Note: the PDK is modified. The flow below ran on IHP SG13G2 with a modified .lib file, in which the cells' delays, pin capacitances and power were randomly rescaled. The results are therefore not those of the original IHP SG13G2. The other PDK files (.lef, .gds, wire RC) are unchanged.

File: src/rtl/icache_if.sv
// Fetch-side and refill-side signals of the instruction cache.
// slave = the cache, master = CPU fetch stage plus backing memory.
interface icache_if;
  logic [31:0] cpu_addr;
  logic        cpu_req;
  logic [31:0] cpu_data;
  logic        stall;
  logic        flush;
  logic [31:0] mem_addr;
  logic        mem_req;
  logic        mem_ready;
  logic [31:0] mem_data;

  modport slave (
    input  cpu_addr, cpu_req, flush, mem_ready, mem_data,
    output cpu_data, stall, mem_addr, mem_req
  );

  modport master (
    output cpu_addr, cpu_req, flush, mem_ready, mem_data,
    input  cpu_data, stall, mem_addr, mem_req
  );
endinterface

File: src/rtl/icache.sv
// Direct-mapped read-only instruction cache with word-serial line refill.
// Define ICACHE_STATS_EN to add hit_count / miss_count outputs.
module icache #(
  parameter int LINES = 16,
  parameter int WORDS = 4
) (
  input logic clk,
  input logic reset,
  icache_if.slave bus
`ifdef ICACHE_STATS_EN
  ,
  output logic [31:0] hit_count,
  output logic [31:0] miss_count
`endif
);

  localparam int OFFW = $clog2(WORDS);
  localparam int IDXW = $clog2(LINES);
  localparam int TAGW = 32 - IDXW - OFFW - 2;
  localparam logic [OFFW-1:0] LAST = OFFW'(WORDS - 1);

  typedef enum logic [1:0] {
    IDLE,
    REFILL,
    DONE
  } state_e;

  state_e          state_q, state_d;
  logic [OFFW-1:0] cnt_q, cnt_d;
  logic [TAGW-1:0] tlat_q, tlat_d;
  logic [IDXW-1:0] ilat_q, ilat_d;
  logic            pend_q, pend_d;
  logic [LINES-1:0] valid_q, valid_d;

  logic [TAGW-1:0] tag_q  [LINES];
  logic [31:0]     data_q [LINES][WORDS];

  logic [OFFW-1:0] off;
  logic [IDXW-1:0] idx;
  logic [TAGW-1:0] tag;
  logic            hit;
  logic            fill_we;
  logic            stall_c;
  logic            mreq_c;
  logic [31:0]     maddr_c;
  logic [31:0]     data_c;
  logic            unused_lsb;

  assign off = bus.cpu_addr[OFFW+1:2];
  assign idx = bus.cpu_addr[IDXW+OFFW+1:OFFW+2];
  assign tag = bus.cpu_addr[31:IDXW+OFFW+2];
  assign unused_lsb = ^bus.cpu_addr[1:0];

  assign hit = (state_q == IDLE) && valid_q[idx] && (tag_q[idx] == tag);

  always_comb begin
    state_d = state_q;
    cnt_d   = cnt_q;
    tlat_d  = tlat_q;
    ilat_d  = ilat_q;
    pend_d  = pend_q;
    valid_d = valid_q;
    fill_we = 1'b0;
    stall_c = 1'b0;
    mreq_c  = 1'b0;
    maddr_c = '0;
    data_c  = '0;
    unique case (1'b1)
      (state_q == IDLE): begin
        // lookup this cycle still sees the pre-flush valid bits
        if (bus.flush) valid_d = '0;
        if (bus.cpu_req) begin
          if (hit) begin
            data_c = data_q[idx][off];
          end else begin
            stall_c = 1'b1;
            tlat_d  = tag;
            ilat_d  = idx;
            cnt_d   = '0;
            state_d = REFILL;
          end
        end
      end
      (state_q == REFILL): begin
        stall_c = 1'b1;
        mreq_c  = 1'b1;
        maddr_c = {tlat_q, ilat_q, cnt_q, 2'b00};
        if (bus.flush) pend_d = 1'b1;
        if (bus.mem_ready) begin
          fill_we = 1'b1;
          cnt_d   = cnt_q + OFFW'(1);
          if (cnt_q == LAST) begin
            valid_d[ilat_q] = 1'b1;
            state_d = DONE;
          end
        end
      end
      (state_q == DONE): begin
        stall_c = 1'b1;
        state_d = IDLE;
        // deferred flush also kills the line just filled
        if (bus.flush || pend_q) begin
          valid_d = '0;
          pend_d  = 1'b0;
        end
      end
      default: state_d = IDLE;
    endcase
  end

  assign bus.stall    = reset & stall_c;
  assign bus.mem_req  = mreq_c;
  assign bus.mem_addr = maddr_c;
  assign bus.cpu_data = data_c;

  always_ff @(posedge clk or negedge reset) begin
    if (!reset) begin
      state_q <= IDLE;
      cnt_q   <= '0;
      tlat_q  <= '0;
      ilat_q  <= '0;
      pend_q  <= 1'b0;
      valid_q <= '0;
    end else begin
      state_q <= state_d;
      cnt_q   <= cnt_d;
      tlat_q  <= tlat_d;
      ilat_q  <= ilat_d;
      pend_q  <= pend_d;
      valid_q <= valid_d;
    end
  end

  always_ff @(posedge clk) begin
    if (fill_we) begin
      data_q[ilat_q][cnt_q] <= bus.mem_data;
      if (cnt_q == LAST) tag_q[ilat_q] <= tlat_q;
    end
  end

`ifdef ICACHE_STATS_EN
  logic [31:0] hit_q, miss_q;
  logic        st_hit, st_miss;

  assign st_hit  = bus.cpu_req && hit;
  assign st_miss = (state_q == IDLE) && bus.cpu_req && !hit;

  always_ff @(posedge clk or negedge reset) begin
    if (!reset) begin
      hit_q  <= '0;
      miss_q <= '0;
    end else begin
      if (st_hit)  hit_q  <= hit_q + 32'd1;
      if (st_miss) miss_q <= miss_q + 32'd1;
    end
  end

  assign hit_count  = hit_q;
  assign miss_count = miss_q;
`endif

endmodule

File: src/flat_wrapper.sv
// flat-port wrapper written by rule: the top's interface ports become plain ports
module icache_flat 
#(
  parameter int LINES = 16,
  parameter int WORDS = 4
)
  (clk, reset, bus_cpu_addr, bus_cpu_req, bus_flush, bus_mem_ready, bus_mem_data, bus_cpu_data, bus_stall, bus_mem_addr, bus_mem_req);
  icache_if bus_i ();
  input logic clk;
  input logic reset;
  input wire logic [$bits(bus_i.cpu_addr)-1:0] bus_cpu_addr;
  input wire logic [$bits(bus_i.cpu_req)-1:0] bus_cpu_req;
  input wire logic [$bits(bus_i.flush)-1:0] bus_flush;
  input wire logic [$bits(bus_i.mem_ready)-1:0] bus_mem_ready;
  input wire logic [$bits(bus_i.mem_data)-1:0] bus_mem_data;
  output wire logic [$bits(bus_i.cpu_data)-1:0] bus_cpu_data;
  output wire logic [$bits(bus_i.stall)-1:0] bus_stall;
  output wire logic [$bits(bus_i.mem_addr)-1:0] bus_mem_addr;
  output wire logic [$bits(bus_i.mem_req)-1:0] bus_mem_req;
  assign bus_i.cpu_addr = bus_cpu_addr;
  assign bus_i.cpu_req = bus_cpu_req;
  assign bus_i.flush = bus_flush;
  assign bus_i.mem_ready = bus_mem_ready;
  assign bus_i.mem_data = bus_mem_data;
  assign bus_cpu_data = bus_i.cpu_data;
  assign bus_stall = bus_i.stall;
  assign bus_mem_addr = bus_i.mem_addr;
  assign bus_mem_req = bus_i.mem_req;
  icache #(.LINES(LINES), .WORDS(WORDS)) u_core (.clk(clk), .reset(reset), .bus(bus_i));
endmodule
File: config.mk
export PLATFORM = ihp-sg13g2
export DESIGN_NAME = icache_flat
export DESIGN_NICKNAME = d
export VERILOG_FILES = /design/src/rtl/icache_if.sv /design/src/rtl/icache.sv /design/src/flat_wrapper.sv
export SDC_FILE = /design/constraint.sdc
export NUM_CORES = 2
export LEC_CHECK = 0
export ABC_AREA = 1
export BUFFER_PORTS_ARGS = -buffer_cell sg13g2_buf_2
export CELL_PAD_IN_SITES_DETAIL_PLACEMENT = 1
export CELL_PAD_IN_SITES_GLOBAL_PLACEMENT = 1
export CORE_ASPECT_RATIO = 0.6
export CORE_MARGIN = 17
export CORE_UTILIZATION = 40
export CTS_CLUSTER_DIAMETER = 30
export DETAILED_ROUTE_END_ITERATION = 7
export LIB_FILES = /design/modified/sg13g2_stdcell_typ_1p20V_25C.lib
export PLACE_DENSITY_LB_ADDON = 0.1
export REMOVE_ABC_BUFFERS = 1
export SETUP_SLACK_MARGIN = 0.4
export SYNTH_ARGS = -nofsm -noshare
export SYNTH_HDL_FRONTEND = slang
export SYNTH_SLANG_ARGS = --single-unit
File: constraint.sdc
create_clock -name clk -period 2.25 [get_ports clk]
set_input_delay 0.45 -clock clk [delete_from_list [all_inputs] [get_ports clk]]
set_output_delay 0.45 -clock clk [all_outputs]
set_load 0.01 [all_outputs]
File: ihp-sg13g2_excerpts/config.mk
# From ihp-sg13g2/config.mk (excerpt)
# A value set with ?= is a default, which the design's own settings replace.
export DONT_USE_CELLS += \
sg13g2_lgcp_1 \
sg13g2_sighold \
sg13g2_slgcp_1 \
sg13g2_dfrbp_2
export MIN_ROUTING_LAYER    ?= Metal2
export MAX_ROUTING_LAYER    ?= Metal5
File: ihp-sg13g2_excerpts/tech.lef
# From ihp-sg13g2/lef/sg13g2_tech.lef (excerpt)
LAYER Metal1
  TYPE ROUTING ;
  DIRECTION HORIZONTAL ;
  PITCH 0.42 ;
  WIDTH 0.16 ;
END Metal1
LAYER Metal2
  TYPE ROUTING ;
  DIRECTION VERTICAL ;
  PITCH 0.48 ;
  WIDTH 0.20 ;
END Metal2
LAYER Metal3
  TYPE ROUTING ;
  DIRECTION HORIZONTAL ;
  PITCH 0.42 ;
  WIDTH 0.20 ;
END Metal3
LAYER Metal4
  TYPE ROUTING ;
  DIRECTION VERTICAL ;
  PITCH 0.48 ;
  WIDTH 0.20 ;
END Metal4
LAYER Metal5
  TYPE ROUTING ;
  DIRECTION HORIZONTAL ;
  PITCH 0.42 ;
  WIDTH 0.20 ;
END Metal5
# From ihp-sg13g2/lef/sg13g2_stdcell.lef (excerpt)
SITE CoreSite
  CLASS CORE ;
  SIZE 0.48 BY 3.78 ;
END CoreSite
File: ihp-sg13g2_excerpts/setRC.tcl
# From ihp-sg13g2/setRC.tcl (excerpt)
# kohm/um and pF/um, for estimates until the routed wires are extracted.
set_layer_rc -layer Metal2 -resistance 2.53519E-03 -capacitance 1.69121E-04
set_layer_rc -layer Metal3 -resistance 1.54329E-03 -capacitance 1.82832E-04
set_layer_rc -layer Metal4 -resistance 6.31424E-04 -capacitance 1.66454E-04
set_layer_rc -layer Metal5 -resistance 6.84051E-04 -capacitance 8.57431E-05
set_wire_rc -signal -resistance 2.07259E-03 -capacitance 1.73072E-04
set_wire_rc -clock -resistance 2.48603E-03 -capacitance 1.44812E-04
File: ihp-sg13g2_excerpts/modified/cells.lib
/* modified .lib: these are not the original PDK's values */
/* An excerpt, not the whole library; the values are the modified ones that the flow read. It holds,
   for a selection of cell families, the type with the most total area after synthesis. Some cells
   of the worst setup path after layout are included. Some of that path's arcs have their delay
   table, with only the index points near the path's slews and loads. Where several tables fit an
   arc's edges, the slowest sets its delay; tables that set no delay on this path are left out. The
   other tables are samples, cut to their first index points. Other cells, attributes and tables are
   omitted. */
/* /design/modified/sg13g2_stdcell_typ_1p20V_25C.lib (modified) */
library (sg13g2_stdcell_typ_1p20V_25C) {
  delay_model : table_lookup;
  capacitive_load_unit (1,pf);
  leakage_power_unit : "1pW";
  time_unit : "1ns";
  voltage_unit : "1V";
  nom_voltage : 1.2;
  power_lut_template (POWER_7x7ds1) {
    variable_1 : input_transition_time;
    variable_2 : total_output_net_capacitance;
  }
  lu_table_template (TIMING_DELAY_7x7ds1) {
    variable_1 : input_net_transition;
    variable_2 : total_output_net_capacitance;
  }
  power_lut_template (passive_POWER_7x1ds1) {
    variable_1 : input_transition_time;
  }
  cell (sg13g2_a21oi_1) {
    area : 9.072;
    cell_leakage_power : 247.27;
    pin (Y) {
      direction : "output";
      function : "!((A1*A2)+B1)";
      timing () {
        related_pin : "B1";
        timing_sense : negative_unate;
        timing_type : combinational;
        when : "(A1 * !A2)";
        cell_fall (TIMING_DELAY_7x7ds1) {
          index_1 ("0.0186, 0.0966, 0.174");
          index_2 ("0.001, 0.0234, 0.039");
          values ( \
            "0.020035, 0.0669178, 0.098172", \
            "0.0396436, 0.108471, 0.142454", \
            "0.0500782, 0.139517, 0.179358" \
          );
        }
      }
    }
    pin (A1) {
      direction : "input";
      capacitance : 0.00301392;
      rise_capacitance : 0.00298592;
      fall_capacitance : 0.00304192;
    }
    pin (A2) {
      direction : "input";
      capacitance : 0.00304949;
      rise_capacitance : 0.00309582;
      fall_capacitance : 0.00300316;
    }
    pin (B1) {
      direction : "input";
      capacitance : 0.00287829;
      rise_capacitance : 0.0029488;
      fall_capacitance : 0.00280779;
    }
  }
  cell (sg13g2_and2_1) {
    area : 9.072;
    cell_leakage_power : 224.304;
    pin (X) {
      direction : "output";
      function : "(A*B)";
      timing () {
        related_pin : "B";
        timing_sense : positive_unate;
        timing_type : combinational;
        cell_fall (TIMING_DELAY_7x7ds1) {
          index_1 ("0.0186, 0.0966");
          index_2 ("0.001, 0.0234, 0.039");
          values ( \
            "0.0479269, 0.0920127, 0.119354", \
            "0.0759454, 0.120913, 0.148367" \
          );
        }
      }
    }
    pin (A) {
      direction : "input";
      capacitance : 0.00226288;
      rise_capacitance : 0.00226449;
      fall_capacitance : 0.00226126;
    }
    pin (B) {
      direction : "input";
      capacitance : 0.00225715;
      rise_capacitance : 0.00230465;
      fall_capacitance : 0.00220964;
    }
  }
  cell (sg13g2_buf_16) {
    area : 45.36;
    pin (X) {
      direction : "output";
      function : "A";
      timing () {
        related_pin : "A";
        timing_sense : positive_unate;
        timing_type : combinational;
        cell_fall (TIMING_DELAY_7x7ds1) {
          index_1 ("0.0186, 0.0966");
          index_2 ("0.001, 0.3744");
          values ( \
            "0.0486046, 0.0997612", \
            "0.0771209, 0.129274" \
          );
        }
      }
    }
    pin (A) {
      direction : "input";
      capacitance : 0.0151744;
      rise_capacitance : 0.0154289;
      fall_capacitance : 0.01492;
    }
  }
  cell (sg13g2_buf_4) {
    area : 14.5152;
    cell_leakage_power : 920.976;
    pin (X) {
      direction : "output";
      function : "A";
    }
    pin (A) {
      direction : "input";
      capacitance : 0.00329491;
      rise_capacitance : 0.00343469;
      fall_capacitance : 0.00315515;
    }
  }
  cell (sg13g2_dfrbpq_1) {
    area : 48.9888;
    cell_leakage_power : 1051.66;
    pin (Q) {
      direction : "output";
      function : "IQ";
      timing () {
        related_pin : "CLK";
        timing_sense : non_unate;
        timing_type : rising_edge;
        cell_rise (TIMING_DELAY_7x7ds1) {
          index_1 ("0.0186, 0.0966, 0.174");
          index_2 ("0.001, 0.0234");
          values ( \
            "0.110982, 0.157305", \
            "0.137657, 0.184388", \
            "0.155882, 0.202527" \
          );
        }
      }
    }
    pin (CLK) {
      direction : "input";
      capacitance : 0.00252041;
      rise_capacitance : 0.00270211;
      fall_capacitance : 0.00230842;
      internal_power () {
        rise_power (passive_POWER_7x1ds1) {
          index_1 ("0.0186, 0.0966");
          values ( \
            "0.0101631, 0.00980766" \
          );
        }
      }
    }
    pin (D) {
      direction : "input";
      capacitance : 0.00129185;
      rise_capacitance : 0.00128267;
      fall_capacitance : 0.00130105;
    }
    pin (RESET_B) {
      direction : "input";
      capacitance : 0.00462886;
      rise_capacitance : 0.0046379;
      fall_capacitance : 0.00462133;
    }
    ff (IQ,IQN) {
      clear : "RESET_B'";
      clocked_on : "CLK";
      next_state : "D";
    }
  }
  cell (sg13g2_inv_1) {
    area : 5.4432;
    cell_leakage_power : 163.178;
    pin (Y) {
      direction : "output";
      function : "!(A)";
      timing () {
        related_pin : "A";
        timing_sense : negative_unate;
        timing_type : combinational;
        cell_rise (TIMING_DELAY_7x7ds1) {
          index_1 ("0.0186, 0.0966");
          index_2 ("0.001, 0.0234, 0.039");
          values ( \
            "0.0224155, 0.0925376, 0.139669", \
            "0.0434184, 0.138843, 0.187853" \
          );
        }
      }
    }
    pin (A) {
      direction : "input";
      capacitance : 0.00255203;
      rise_capacitance : 0.00259809;
      fall_capacitance : 0.00250598;
    }
  }
  cell (sg13g2_inv_8) {
    area : 18.144;
    pin (Y) {
      direction : "output";
      function : "!(A)";
      timing () {
        related_pin : "A";
        timing_sense : negative_unate;
        timing_type : combinational;
        cell_rise (TIMING_DELAY_7x7ds1) {
          index_1 ("0.0186, 0.0966");
          index_2 ("0.001, 0.1872");
          values ( \
            "0.0178016, 0.0922444", \
            "0.0327541, 0.138446" \
          );
        }
      }
    }
    pin (A) {
      direction : "input";
      capacitance : 0.0199811;
      rise_capacitance : 0.0203384;
      fall_capacitance : 0.0196239;
    }
  }
  cell (sg13g2_mux2_1) {
    area : 18.144;
    cell_leakage_power : 376.899;
    pin (X) {
      direction : "output";
      function : "(!S*A0)+(S*A1)";
      timing () {
        related_pin : "A0";
        timing_sense : positive_unate;
        timing_type : combinational;
        cell_rise (TIMING_DELAY_7x7ds1) {
          index_1 ("0.0186, 0.0966, 0.174");
          index_2 ("0.001, 0.0234");
          values ( \
            "0.0590995, 0.111927", \
            "0.0856657, 0.138743", \
            "0.103744, 0.157489" \
          );
        }
      }
    }
    pin (A0) {
      direction : "input";
      capacitance : 0.00336447;
      rise_capacitance : 0.00341584;
      fall_capacitance : 0.00331308;
    }
    pin (A1) {
      direction : "input";
      capacitance : 0.00349038;
      rise_capacitance : 0.00354155;
      fall_capacitance : 0.00343921;
    }
    pin (S) {
      direction : "input";
      capacitance : 0.00611088;
      rise_capacitance : 0.00616687;
      fall_capacitance : 0.00605488;
    }
  }
  cell (sg13g2_nand2_1) {
    area : 7.2576;
    cell_leakage_power : 135.68;
    pin (Y) {
      direction : "output";
      function : "!(A*B)";
      internal_power () {
        related_pin : "B";
        rise_power (POWER_7x7ds1) {
          index_1 ("0.0186, 0.0966, 0.174");
          index_2 ("0.001, 0.0234, 0.039");
          values ( \
            "0.00191815, 0.00206323, 0.00203896", \
            "0.00176814, 0.00192937, 0.00193448", \
            "0.00188254, 0.00186873, 0.00190522" \
          );
        }
      }
    }
    pin (A) {
      direction : "input";
      capacitance : 0.00308795;
      rise_capacitance : 0.00313257;
      fall_capacitance : 0.00304332;
    }
    pin (B) {
      direction : "input";
      capacitance : 0.00318659;
      rise_capacitance : 0.00331275;
      fall_capacitance : 0.00306041;
    }
  }
  cell (sg13g2_nand3_1) {
    area : 9.072;
    pin (Y) {
      direction : "output";
      function : "!(A*B*C)";
      timing () {
        related_pin : "B";
        timing_sense : negative_unate;
        timing_type : combinational;
        cell_fall (TIMING_DELAY_7x7ds1) {
          index_1 ("0.0186, 0.0966, 0.174, 0.3294, 0.6408");
          index_2 ("0.001, 0.0234, 0.039");
          values ( \
            "0.0447844, 0.15846, 0.236581", \
            "0.0666128, 0.187375, 0.265889", \
            "0.081007, 0.213873, 0.293759", \
            "0.100415, 0.259163, 0.345251", \
            "0.127309, 0.332379, 0.432268" \
          );
        }
      }
    }
    pin (A) {
      direction : "input";
      capacitance : 0.00308135;
      rise_capacitance : 0.00311984;
      fall_capacitance : 0.00304287;
    }
    pin (B) {
      direction : "input";
      capacitance : 0.00322015;
      rise_capacitance : 0.00333295;
      fall_capacitance : 0.00310735;
    }
    pin (C) {
      direction : "input";
      capacitance : 0.00318771;
      rise_capacitance : 0.00331727;
      fall_capacitance : 0.00305816;
    }
  }
  cell (sg13g2_nor3_1) {
    area : 9.072;
    cell_leakage_power : 208.234;
    pin (Y) {
      direction : "output";
      function : "!(A+B+C)";
      timing () {
        related_pin : "A";
        timing_sense : negative_unate;
        timing_type : combinational;
        cell_rise (TIMING_DELAY_7x7ds1) {
          index_1 ("0.0186, 0.0966, 0.174");
          index_2 ("0.001, 0.0234");
          values ( \
            "0.0844433, 0.303162", \
            "0.112574, 0.333282", \
            "0.129658, 0.357151" \
          );
        }
      }
    }
    pin (A) {
      direction : "input";
      capacitance : 0.00382394;
      rise_capacitance : 0.00377207;
      fall_capacitance : 0.00387581;
    }
    pin (B) {
      direction : "input";
      capacitance : 0.00383827;
      rise_capacitance : 0.00382607;
      fall_capacitance : 0.00385049;
    }
    pin (C) {
      direction : "input";
      capacitance : 0.00368143;
      rise_capacitance : 0.00377975;
      fall_capacitance : 0.0035831;
    }
  }
  cell (sg13g2_o21ai_1) {
    area : 9.072;
    cell_leakage_power : 274.809;
    pin (Y) {
      direction : "output";
      function : "!((A1+A2)*B1)";
      timing () {
        related_pin : "B1";
        timing_sense : negative_unate;
        timing_type : combinational;
        when : "(!A1 * A2)";
        cell_rise (TIMING_DELAY_7x7ds1) {
          index_1 ("0.0186, 0.0966");
          index_2 ("0.001, 0.0234");
          values ( \
            "0.0212312, 0.084129", \
            "0.0404935, 0.119277" \
          );
        }
      }
      internal_power () {
        related_pin : "B1";
        rise_power (POWER_7x7ds1) {
          index_1 ("0.0186, 0.0966, 0.174");
          index_2 ("0.001, 0.0234, 0.039");
          values ( \
            "0.00100116, 0.00130476, 0.00130026", \
            "0.000910496, 0.00116523, 0.00118827", \
            "0.000998151, 0.00107972, 0.00116032" \
          );
        }
      }
    }
    pin (A1) {
      direction : "input";
      capacitance : 0.00360756;
      rise_capacitance : 0.00370667;
      fall_capacitance : 0.00350844;
    }
    pin (A2) {
      direction : "input";
      capacitance : 0.00357444;
      rise_capacitance : 0.00377447;
      fall_capacitance : 0.00337442;
    }
    pin (B1) {
      direction : "input";
      capacitance : 0.0034343;
      rise_capacitance : 0.00353059;
      fall_capacitance : 0.00333801;
    }
  }
  cell (sg13g2_or2_1) {
    area : 9.072;
    cell_leakage_power : 187.279;
    pin (X) {
      direction : "output";
      function : "(A+B)";
      timing () {
        related_pin : "A";
        timing_sense : positive_unate;
        timing_type : combinational;
        cell_rise (TIMING_DELAY_7x7ds1) {
          index_1 ("0.0186, 0.0966, 0.174");
          index_2 ("0.001, 0.0234");
          values ( \
            "0.0366384, 0.0795216", \
            "0.0607948, 0.104018", \
            "0.0763731, 0.120162" \
          );
        }
      }
    }
    pin (A) {
      direction : "input";
      capacitance : 0.0021725;
      rise_capacitance : 0.00216418;
      fall_capacitance : 0.00218081;
    }
    pin (B) {
      direction : "input";
      capacitance : 0.00202147;
      rise_capacitance : 0.00206708;
      fall_capacitance : 0.00197584;
    }
  }
  cell (sg13g2_tiehi) {
    area : 7.2576;
    cell_leakage_power : 127.165;
    pin (L_HI) {
      direction : "output";
      function : "1";
    }
  }
  cell (sg13g2_xnor2_1) {
    area : 14.5152;
    cell_leakage_power : 307.732;
    pin (Y) {
      direction : "output";
      function : "!(A^B)";
      timing () {
        related_pin : "A";
        timing_sense : non_unate;
        timing_type : combinational;
        cell_rise (TIMING_DELAY_7x7ds1) {
          index_1 ("0.0186, 0.0966, 0.174");
          index_2 ("0.001, 0.0234, 0.039");
          values ( \
            "0.0516763, 0.177094, 0.26253", \
            "0.0778409, 0.207654, 0.293435", \
            "0.0940948, 0.234049, 0.320571" \
          );
        }
      }
    }
    pin (A) {
      direction : "input";
      capacitance : 0.00601532;
      rise_capacitance : 0.00605083;
      fall_capacitance : 0.0059798;
    }
    pin (B) {
      direction : "input";
      capacitance : 0.00544449;
      rise_capacitance : 0.00546728;
      fall_capacitance : 0.0054217;
    }
  }
}
# results with the modified .lib
Cells and area after synthesis, for the excerpt's cell types
{"cell_type": "dfrbpq_1", "n": 2481, "total_area_um2": 121541.2}
{"cell_type": "o21ai_1", "n": 3119, "total_area_um2": 28295.6}
{"cell_type": "nand2_1", "n": 3363, "total_area_um2": 24407.3}
{"cell_type": "nand3_1", "n": 1104, "total_area_um2": 10015.5}
{"cell_type": "a21oi_1", "n": 908, "total_area_um2": 8237.4}
{"cell_type": "buf_4", "n": 477, "total_area_um2": 6923.8}
{"cell_type": "inv_1", "n": 670, "total_area_um2": 3646.9}
{"cell_type": "buf_16", "n": 21, "total_area_um2": 952.6}
{"cell_type": "nor3_1", "n": 75, "total_area_um2": 680.4}
{"cell_type": "mux2_1", "n": 25, "total_area_um2": 453.6}
{"cell_type": "and2_1", "n": 19, "total_area_um2": 172.4}
{"cell_type": "or2_1", "n": 19, "total_area_um2": 172.4}
{"cell_type": "inv_8", "n": 1, "total_area_um2": 18.1}
{"cell_type": "xnor2_1", "n": 1, "total_area_um2": 14.5}
{"cell_type": "tiehi", "n": 1, "total_area_um2": 7.3}
{"cell_type": "types not in the excerpt (21)", "n": 1737, "total_area_um2": 16770.0}
{"cell_type": "total", "n": 14021, "total_area_um2": 222308.9}

Worst setup path after layout, arc by arc
Loads are pin plus wire capacitance. Wire resistance can move a delay away from a plain table lookup.
{"block": "layout_path_start", "path_type": "input to output", "input_arrival_ns": 0.4500}
{"cell_type": "buf_8", "pins": "A->X", "edge_in_out": "fall->fall", "input_wire_delay_ns": 0.0002, "input_slew_ns": 0.0003, "fanout": 2, "output_load_pF": 0.0425, "arc_delay_ns": 0.0521, "t_out_ns": 0.5022}
{"cell_type": "buf_16", "pins": "A->X", "edge_in_out": "fall->fall", "input_wire_delay_ns": 0.0028, "input_slew_ns": 0.0235, "fanout": 3, "output_load_pF": 0.0585, "arc_delay_ns": 0.0575, "t_out_ns": 0.5625}
{"cell_type": "inv_8", "pins": "A->Y", "edge_in_out": "fall->rise", "input_wire_delay_ns": 0.0028, "input_slew_ns": 0.0207, "fanout": 4, "output_load_pF": 0.0625, "arc_delay_ns": 0.0421, "t_out_ns": 0.6075}
{"cell_type": "buf_4", "pins": "A->X", "edge_in_out": "rise->rise", "input_wire_delay_ns": 0.0018, "input_slew_ns": 0.0419, "fanout": 2, "output_load_pF": 0.0205, "arc_delay_ns": 0.0764, "t_out_ns": 0.6856}
{"cell_type": "buf_8", "pins": "A->X", "edge_in_out": "rise->rise", "input_wire_delay_ns": 0.0003, "input_slew_ns": 0.0287, "fanout": 8, "output_load_pF": 0.0766, "arc_delay_ns": 0.0685, "t_out_ns": 0.7544}
{"cell_type": "buf_8", "pins": "A->X", "edge_in_out": "rise->rise", "input_wire_delay_ns": 0.0021, "input_slew_ns": 0.0387, "fanout": 6, "output_load_pF": 0.0926, "arc_delay_ns": 0.0734, "t_out_ns": 0.8298}
{"cell_type": "buf_8", "pins": "A->X", "edge_in_out": "rise->rise", "input_wire_delay_ns": 0.0089, "input_slew_ns": 0.0483, "fanout": 5, "output_load_pF": 0.0404, "arc_delay_ns": 0.0658, "t_out_ns": 0.9045}
{"cell_type": "buf_8", "pins": "A->X", "edge_in_out": "rise->rise", "input_wire_delay_ns": 0.0010, "input_slew_ns": 0.0258, "fanout": 8, "output_load_pF": 0.0931, "arc_delay_ns": 0.0695, "t_out_ns": 0.9750}
{"cell_type": "buf_4", "pins": "A->X", "edge_in_out": "rise->rise", "input_wire_delay_ns": 0.0014, "input_slew_ns": 0.0454, "fanout": 8, "output_load_pF": 0.0516, "arc_delay_ns": 0.0967, "t_out_ns": 1.0732}
{"cell_type": "a21oi_1", "pins": "B1->Y", "edge_in_out": "rise->fall", "input_wire_delay_ns": 0.0011, "input_slew_ns": 0.0512, "fanout": 1, "output_load_pF": 0.0043, "arc_delay_ns": 0.0364, "t_out_ns": 1.1107}
{"cell_type": "o21ai_1", "pins": "B1->Y", "edge_in_out": "fall->rise", "input_wire_delay_ns": 0.0000, "input_slew_ns": 0.0442, "fanout": 1, "output_load_pF": 0.0090, "arc_delay_ns": 0.0518, "t_out_ns": 1.1625}
{"cell_type": "nand3_1", "pins": "A->Y", "edge_in_out": "rise->fall", "input_wire_delay_ns": 0.0001, "input_slew_ns": 0.0981, "fanout": 1, "output_load_pF": 0.0235, "arc_delay_ns": 0.1830, "t_out_ns": 1.3456}
{"cell_type": "nand3_1", "pins": "A->Y", "edge_in_out": "fall->rise", "input_wire_delay_ns": 0.0009, "input_slew_ns": 0.1778, "fanout": 1, "output_load_pF": 0.0044, "arc_delay_ns": 0.0651, "t_out_ns": 1.4116}
{"cell_type": "nand3_1", "pins": "B->Y", "edge_in_out": "rise->fall", "input_wire_delay_ns": 0.0000, "input_slew_ns": 0.0513, "fanout": 1, "output_load_pF": 0.0033, "arc_delay_ns": 0.0658, "t_out_ns": 1.4774}
{"cell_type": "and2_1", "pins": "B->X", "edge_in_out": "fall->fall", "input_wire_delay_ns": 0.0000, "input_slew_ns": 0.0455, "fanout": 1, "output_load_pF": 0.0067, "arc_delay_ns": 0.0689, "t_out_ns": 1.5464}
{"cell_type": "o21ai_1", "pins": "A2->Y", "edge_in_out": "fall->rise", "input_wire_delay_ns": 0.0001, "input_slew_ns": 0.0245, "fanout": 1, "output_load_pF": 0.0467, "arc_delay_ns": 0.3058, "t_out_ns": 1.8523}
{"cell_type": "nand3_1", "pins": "B->Y", "edge_in_out": "rise->fall", "input_wire_delay_ns": 0.0031, "input_slew_ns": 0.3873, "fanout": 1, "output_load_pF": 0.0119, "arc_delay_ns": 0.1864, "t_out_ns": 2.0418}
{"cell_type": "buf_4", "pins": "A->X", "edge_in_out": "fall->fall", "input_wire_delay_ns": 0.0002, "input_slew_ns": 0.1362, "fanout": 1, "output_load_pF": 0.0061, "arc_delay_ns": 0.0894, "t_out_ns": 2.1314}
{"cell_type": "inv_1", "pins": "A->Y", "edge_in_out": "fall->rise", "input_wire_delay_ns": 0.0001, "input_slew_ns": 0.0191, "fanout": 1, "output_load_pF": 0.0044, "arc_delay_ns": 0.0331, "t_out_ns": 2.1646}
{"cell_type": "buf_2", "pins": "A->X", "edge_in_out": "rise->rise", "input_wire_delay_ns": 0.0000, "input_slew_ns": 0.0273, "fanout": 1, "output_load_pF": 0.0120, "arc_delay_ns": 0.0593, "t_out_ns": 2.2240}
{"block": "layout_capture", "arrival_time_ns": 2.2241, "required_ns": 1.8000, "slack_ns": -0.4241}

# results with the modified .lib
==> flow_metrics.env <==
export IMPL_via_per_inst=5.62
export IMPL_required_ns=1.80
export IMPL_totalWireLength_mm=615
export IMPL_rsz0062_at_grt="true"
export IMPL_grt_overflow_total=0
export IMPL_hpwl_mm=473
export IMPL_grt_pass1_wl_mm=895
export IMPL_drv_fanout=9
export IMPL_die_h_microns=611
export IMPL_min_period_over_period=1.19
export IMPL_vias=107070
export IMPL_maxCapViolCount=0
export IMPL_holdWs_ns=0.204
export IMPL_r2r_slack_ns=0.55
export IMPL_fin_nets=18663
export IMPL_ys_types=36
export IMPL_path_common_cell="buf_8"
export IMPL_io_buffers=130
export IMPL_final_core_util=0.527
export IMPL_slowest_delay_ns=0.31
export IMPL_place_congestion=0.457
export IMPL_root_buffer="buf_16"
export IMPL_synth_seq_cells=2481
export IMPL_die_x_microns=996
export IMPL_antenna_found_initial=3
export IMPL_setup_tns_ns=-11.30
export IMPL_clockBufferDepth=4
export IMPL_ir_drop_mv=16.2
export IMPL_numCtsBuffers=757
export IMPL_path_max_fanout=8
export IMPL_max_clock_freq_mhz=374
export IMPL_layout_drive_gt1_share=0.112
export IMPL_start_util=0.402
export IMPL_grtUsageTotal=0.126
export IMPL_grt_max_degree=17
export IMPL_max_slew_margin_rel=0.790
export IMPL_cts_tree="done"
export IMPL_drtAntennaViolNets=0
export IMPL_top_level_ports=135
export IMPL_syn_inst=14021
export IMPL_avgSynthCellArea_sq_um=15.9
export IMPL_tap_cells=0
export IMPL_wl_per_cell_microns=32.3
export IMPL_ys_warn_count=1
export IMPL_critPathSlowestCell="o21ai_1"
export IMPL_drv_slew=0
export IMPL_first_pass_iters=5
export IMPL_path_cells="buf_8, buf_16, inv_8, buf_4, buf_8, buf_8, buf_8, buf_8, buf_4, a21oi_1, o21ai_1, nand3_1, nand3_1, nand3_1, and2_1, o21ai_1, nand3_1, buf_4, inv_1, buf_2"
export IMPL_fin_crit_ns=2.67
export IMPL_clkLatencyLatePin_ns=0.38
export IMPL_finalHoldViolations=0
export IMPL_p_per_area_nw_per_um2=526
export IMPL_p_total_mw=153
export IMPL_outcome="finished, violations left"
export IMPL_ys_seq_area_frac=0.547
export IMPL_fin_ws_ns=-0.424
export IMPL_core_area_sq_um=553000
export IMPL_fillers=36794
export IMPL_final_setup_skew_ns=0.0182
export IMPL_mappedNetlistArea_sq_um=222000
export IMPL_tightest_slew_ns=0.526
export IMPL_hold_path_class="reg2reg"
export IMPL_failed_checks="fanout limit, setup timing"
export IMPL_drc=0
export IMPL_cts_sinks=2481
export IMPL_clk_pin_slew_worst_paths_ns=0.01
export IMPL_worstSetupPathType="in2out"
export IMPL_drtIter0Drc=4526
export IMPL_grt_pass1_vias=115292
export IMPL_worst_setup_path_end_kind="primary output"
export IMPL_startpoint_type="input port"
export IMPL_die_area_sq_um=609000
export IMPL_rows=152
export IMPL_finalSetupViolations=33
export IMPL_cts_max_level=7
export IMPL_leakage_nw=37000
export IMPL_area_delta_synth_final_pct=31.0
export IMPL_worstPathArrival_ns=2.22
==> worst max-delay path: cells and delay by family <==
kind | cells | cell delay (ns)
buf+inv | 12 | 0.79
simple gates | 5 | 0.58
compound gates | 3 | 0.40
==> per-stage QoR <==
stage	area [sq um]	cells	worst slack [ns]
floorplan	224000	15040	-2.13
global placement	248000	17795	-0.739
detailed placement	248000	17795	-0.734
CTS	291000	19035	-0.539
global route	291000	19046	-0.616
finish	291000	19048	-0.424
==> cells in the final DEF (no fill, tap or decap), types with 3 or more instances in the layout <==
cell type and count:
nand2_1 3344, o21ai_1 3119, dfrbpq_1 2480, tiehi 2432, buf_1 1826, nand3_1 1104, a21oi_1 902, buf_16 827
inv_1 795, buf_2 548, nand2b_1 507, buf_8 266, buf_4 215, inv_2 125, a221oi_1 81, inv_4 72
nor2_1 71, nor3_1 64, nand2_2 50, a21o_1 47, nand3b_1 33, mux2_1 25, and2_1 19, or2_1 18
nor2_2 13, a22oi_1 13, nor3_2 11, or3_1 9, a21oi_2 7, nand4_1 5, and3_1 3, dlygate4sd3_1 3
==> area by class of cell <==
| cell class | instances | area, sq um | share of cell area |
|---|---|---|---|
| clock buffer | 890 | 38300 | 0.132 |
| antenna | 2 | 10.9 | 0.0000374 |
| multi-input combinational | 9452 | 80800 | 0.278 |
| timing repair buffer | 2795 | 26800 | 0.0921 |
| sequential | 2481 | 122000 | 0.417 |
| clock inverter | 321 | 2280 | 0.00783 |
| inverter | 673 | 3790 | 0.0130 |
| tie | 2434 | 17700 | 0.0606 |
==> path summary, 6_finish.rpt <==
path                                       from                   end  cells after the start
setup / recovery                bus_cpu_addr[4]      bus_cpu_data[21]                     20
hold / removal             u_core.data_q[9][29]  u_core.data_q[9][29]                      2
setup reg to reg              u_core.state_q[1]  u_core.tag_q[14][12]                     12
hold reg to reg            u_core.data_q[9][29]  u_core.data_q[9][29]                      2
max in group asynchronous                 reset    u_core.valid_q[14]                      5
min in group asynchronous                 reset     u_core.tlat_q[11]                      2
==> timing repair <==
action / CTS / global route
hold endpoints to repair: 3 / 0
gates cloned: 0 / 0
setup endpoints to repair: 92 / 89
pin swaps: 78 / 57
setup buffers: 26 / 11
resized for setup: 156 / 86
hold buffers: 3 / 0
==> cells in the mapped netlist <==
cell | number | share of area
buf_2 | 495 | 0.020
o21ai_1 | 3119 | 0.13
inv_1 | 670 | 0.016
dfrbpq_1 | 2481 | 0.55
nand4_1 | 5 | 0.00024
or4_1 | 1 | 0.000065
a221oi_1 | 81 | 0.0053
nand2_1 | 3363 | 0.11
nor2_2 | 8 | 0.00039
buf_1 | 358 | 0.012
nor2b_1 | 2 | 0.000082
and3_1 | 3 | 0.00017
nand2b_1 | 507 | 0.021
nand2_2 | 31 | 0.0015
mux2_1 | 25 | 0.0020
tiehi | 1 | 0.000033
nand2b_2 | 1 | 0.000065
a21oi_1 | 908 | 0.037
or3_1 | 9 | 0.00051
inv_8 | 1 | 0.000082
xnor2_1 | 1 | 0.000065
buf_16 | 21 | 0.0043
nor2b_2 | 1 | 0.000057
a21oi_2 | 1 | 0.000065
a21o_1 | 47 | 0.0027
inv_4 | 2 | 0.000098
a22oi_1 | 13 | 0.00063
or2_1 | 19 | 0.00078
buf_4 | 477 | 0.031
nor2_1 | 76 | 0.0025
nand3b_1 | 33 | 0.0019
and2_1 | 19 | 0.00078
nand3_1 | 1104 | 0.045
nor3_1 | 75 | 0.0031
buf_8 | 62 | 0.0066
tielo | 1 | 0.000033
==> layer usage <==
metal,GRT usage,wire [microns],vias up
Metal1,-,-,55847
Metal2,0.260,285000,50064
Metal3,0.243,322000,1130
Metal4,0.000461,7570,29
Metal5,0.000671,1060,-
==> sequential cells by signal, summed over array words and instances (netlist names) <==
| register | flops |
|---|---|
| u_core.ilat_q | 4 |
| u_core.cnt_q | 2 |
| u_core.tag_q | 384 |
| u_core.pend_q | 1 |
| u_core.state_q | 2 |
| u_core.tlat_q | 24 |
| u_core.valid_q | 16 |
| u_core.data_q | 2048 |
==> power by group <==
group / internal, mW / switching (mW)
Sequential: 71.0 / 4.63
Combinational: 5.88 / 10.6
Clock: 41.9 / 19.2
Total: 119 / 34.5
==> cell families after synthesis <==
kind of cell	count (synthesis)	share of synthesized area
other cells	2	0.0000653
xor+xnor	1	0.0000653
compound gates	4169	0.173
mux	25	0.00204
flops	2481	0.547
buf+inv	2086	0.0905
simple gates	5257	0.188
Power figures use the tool's default switching activity.
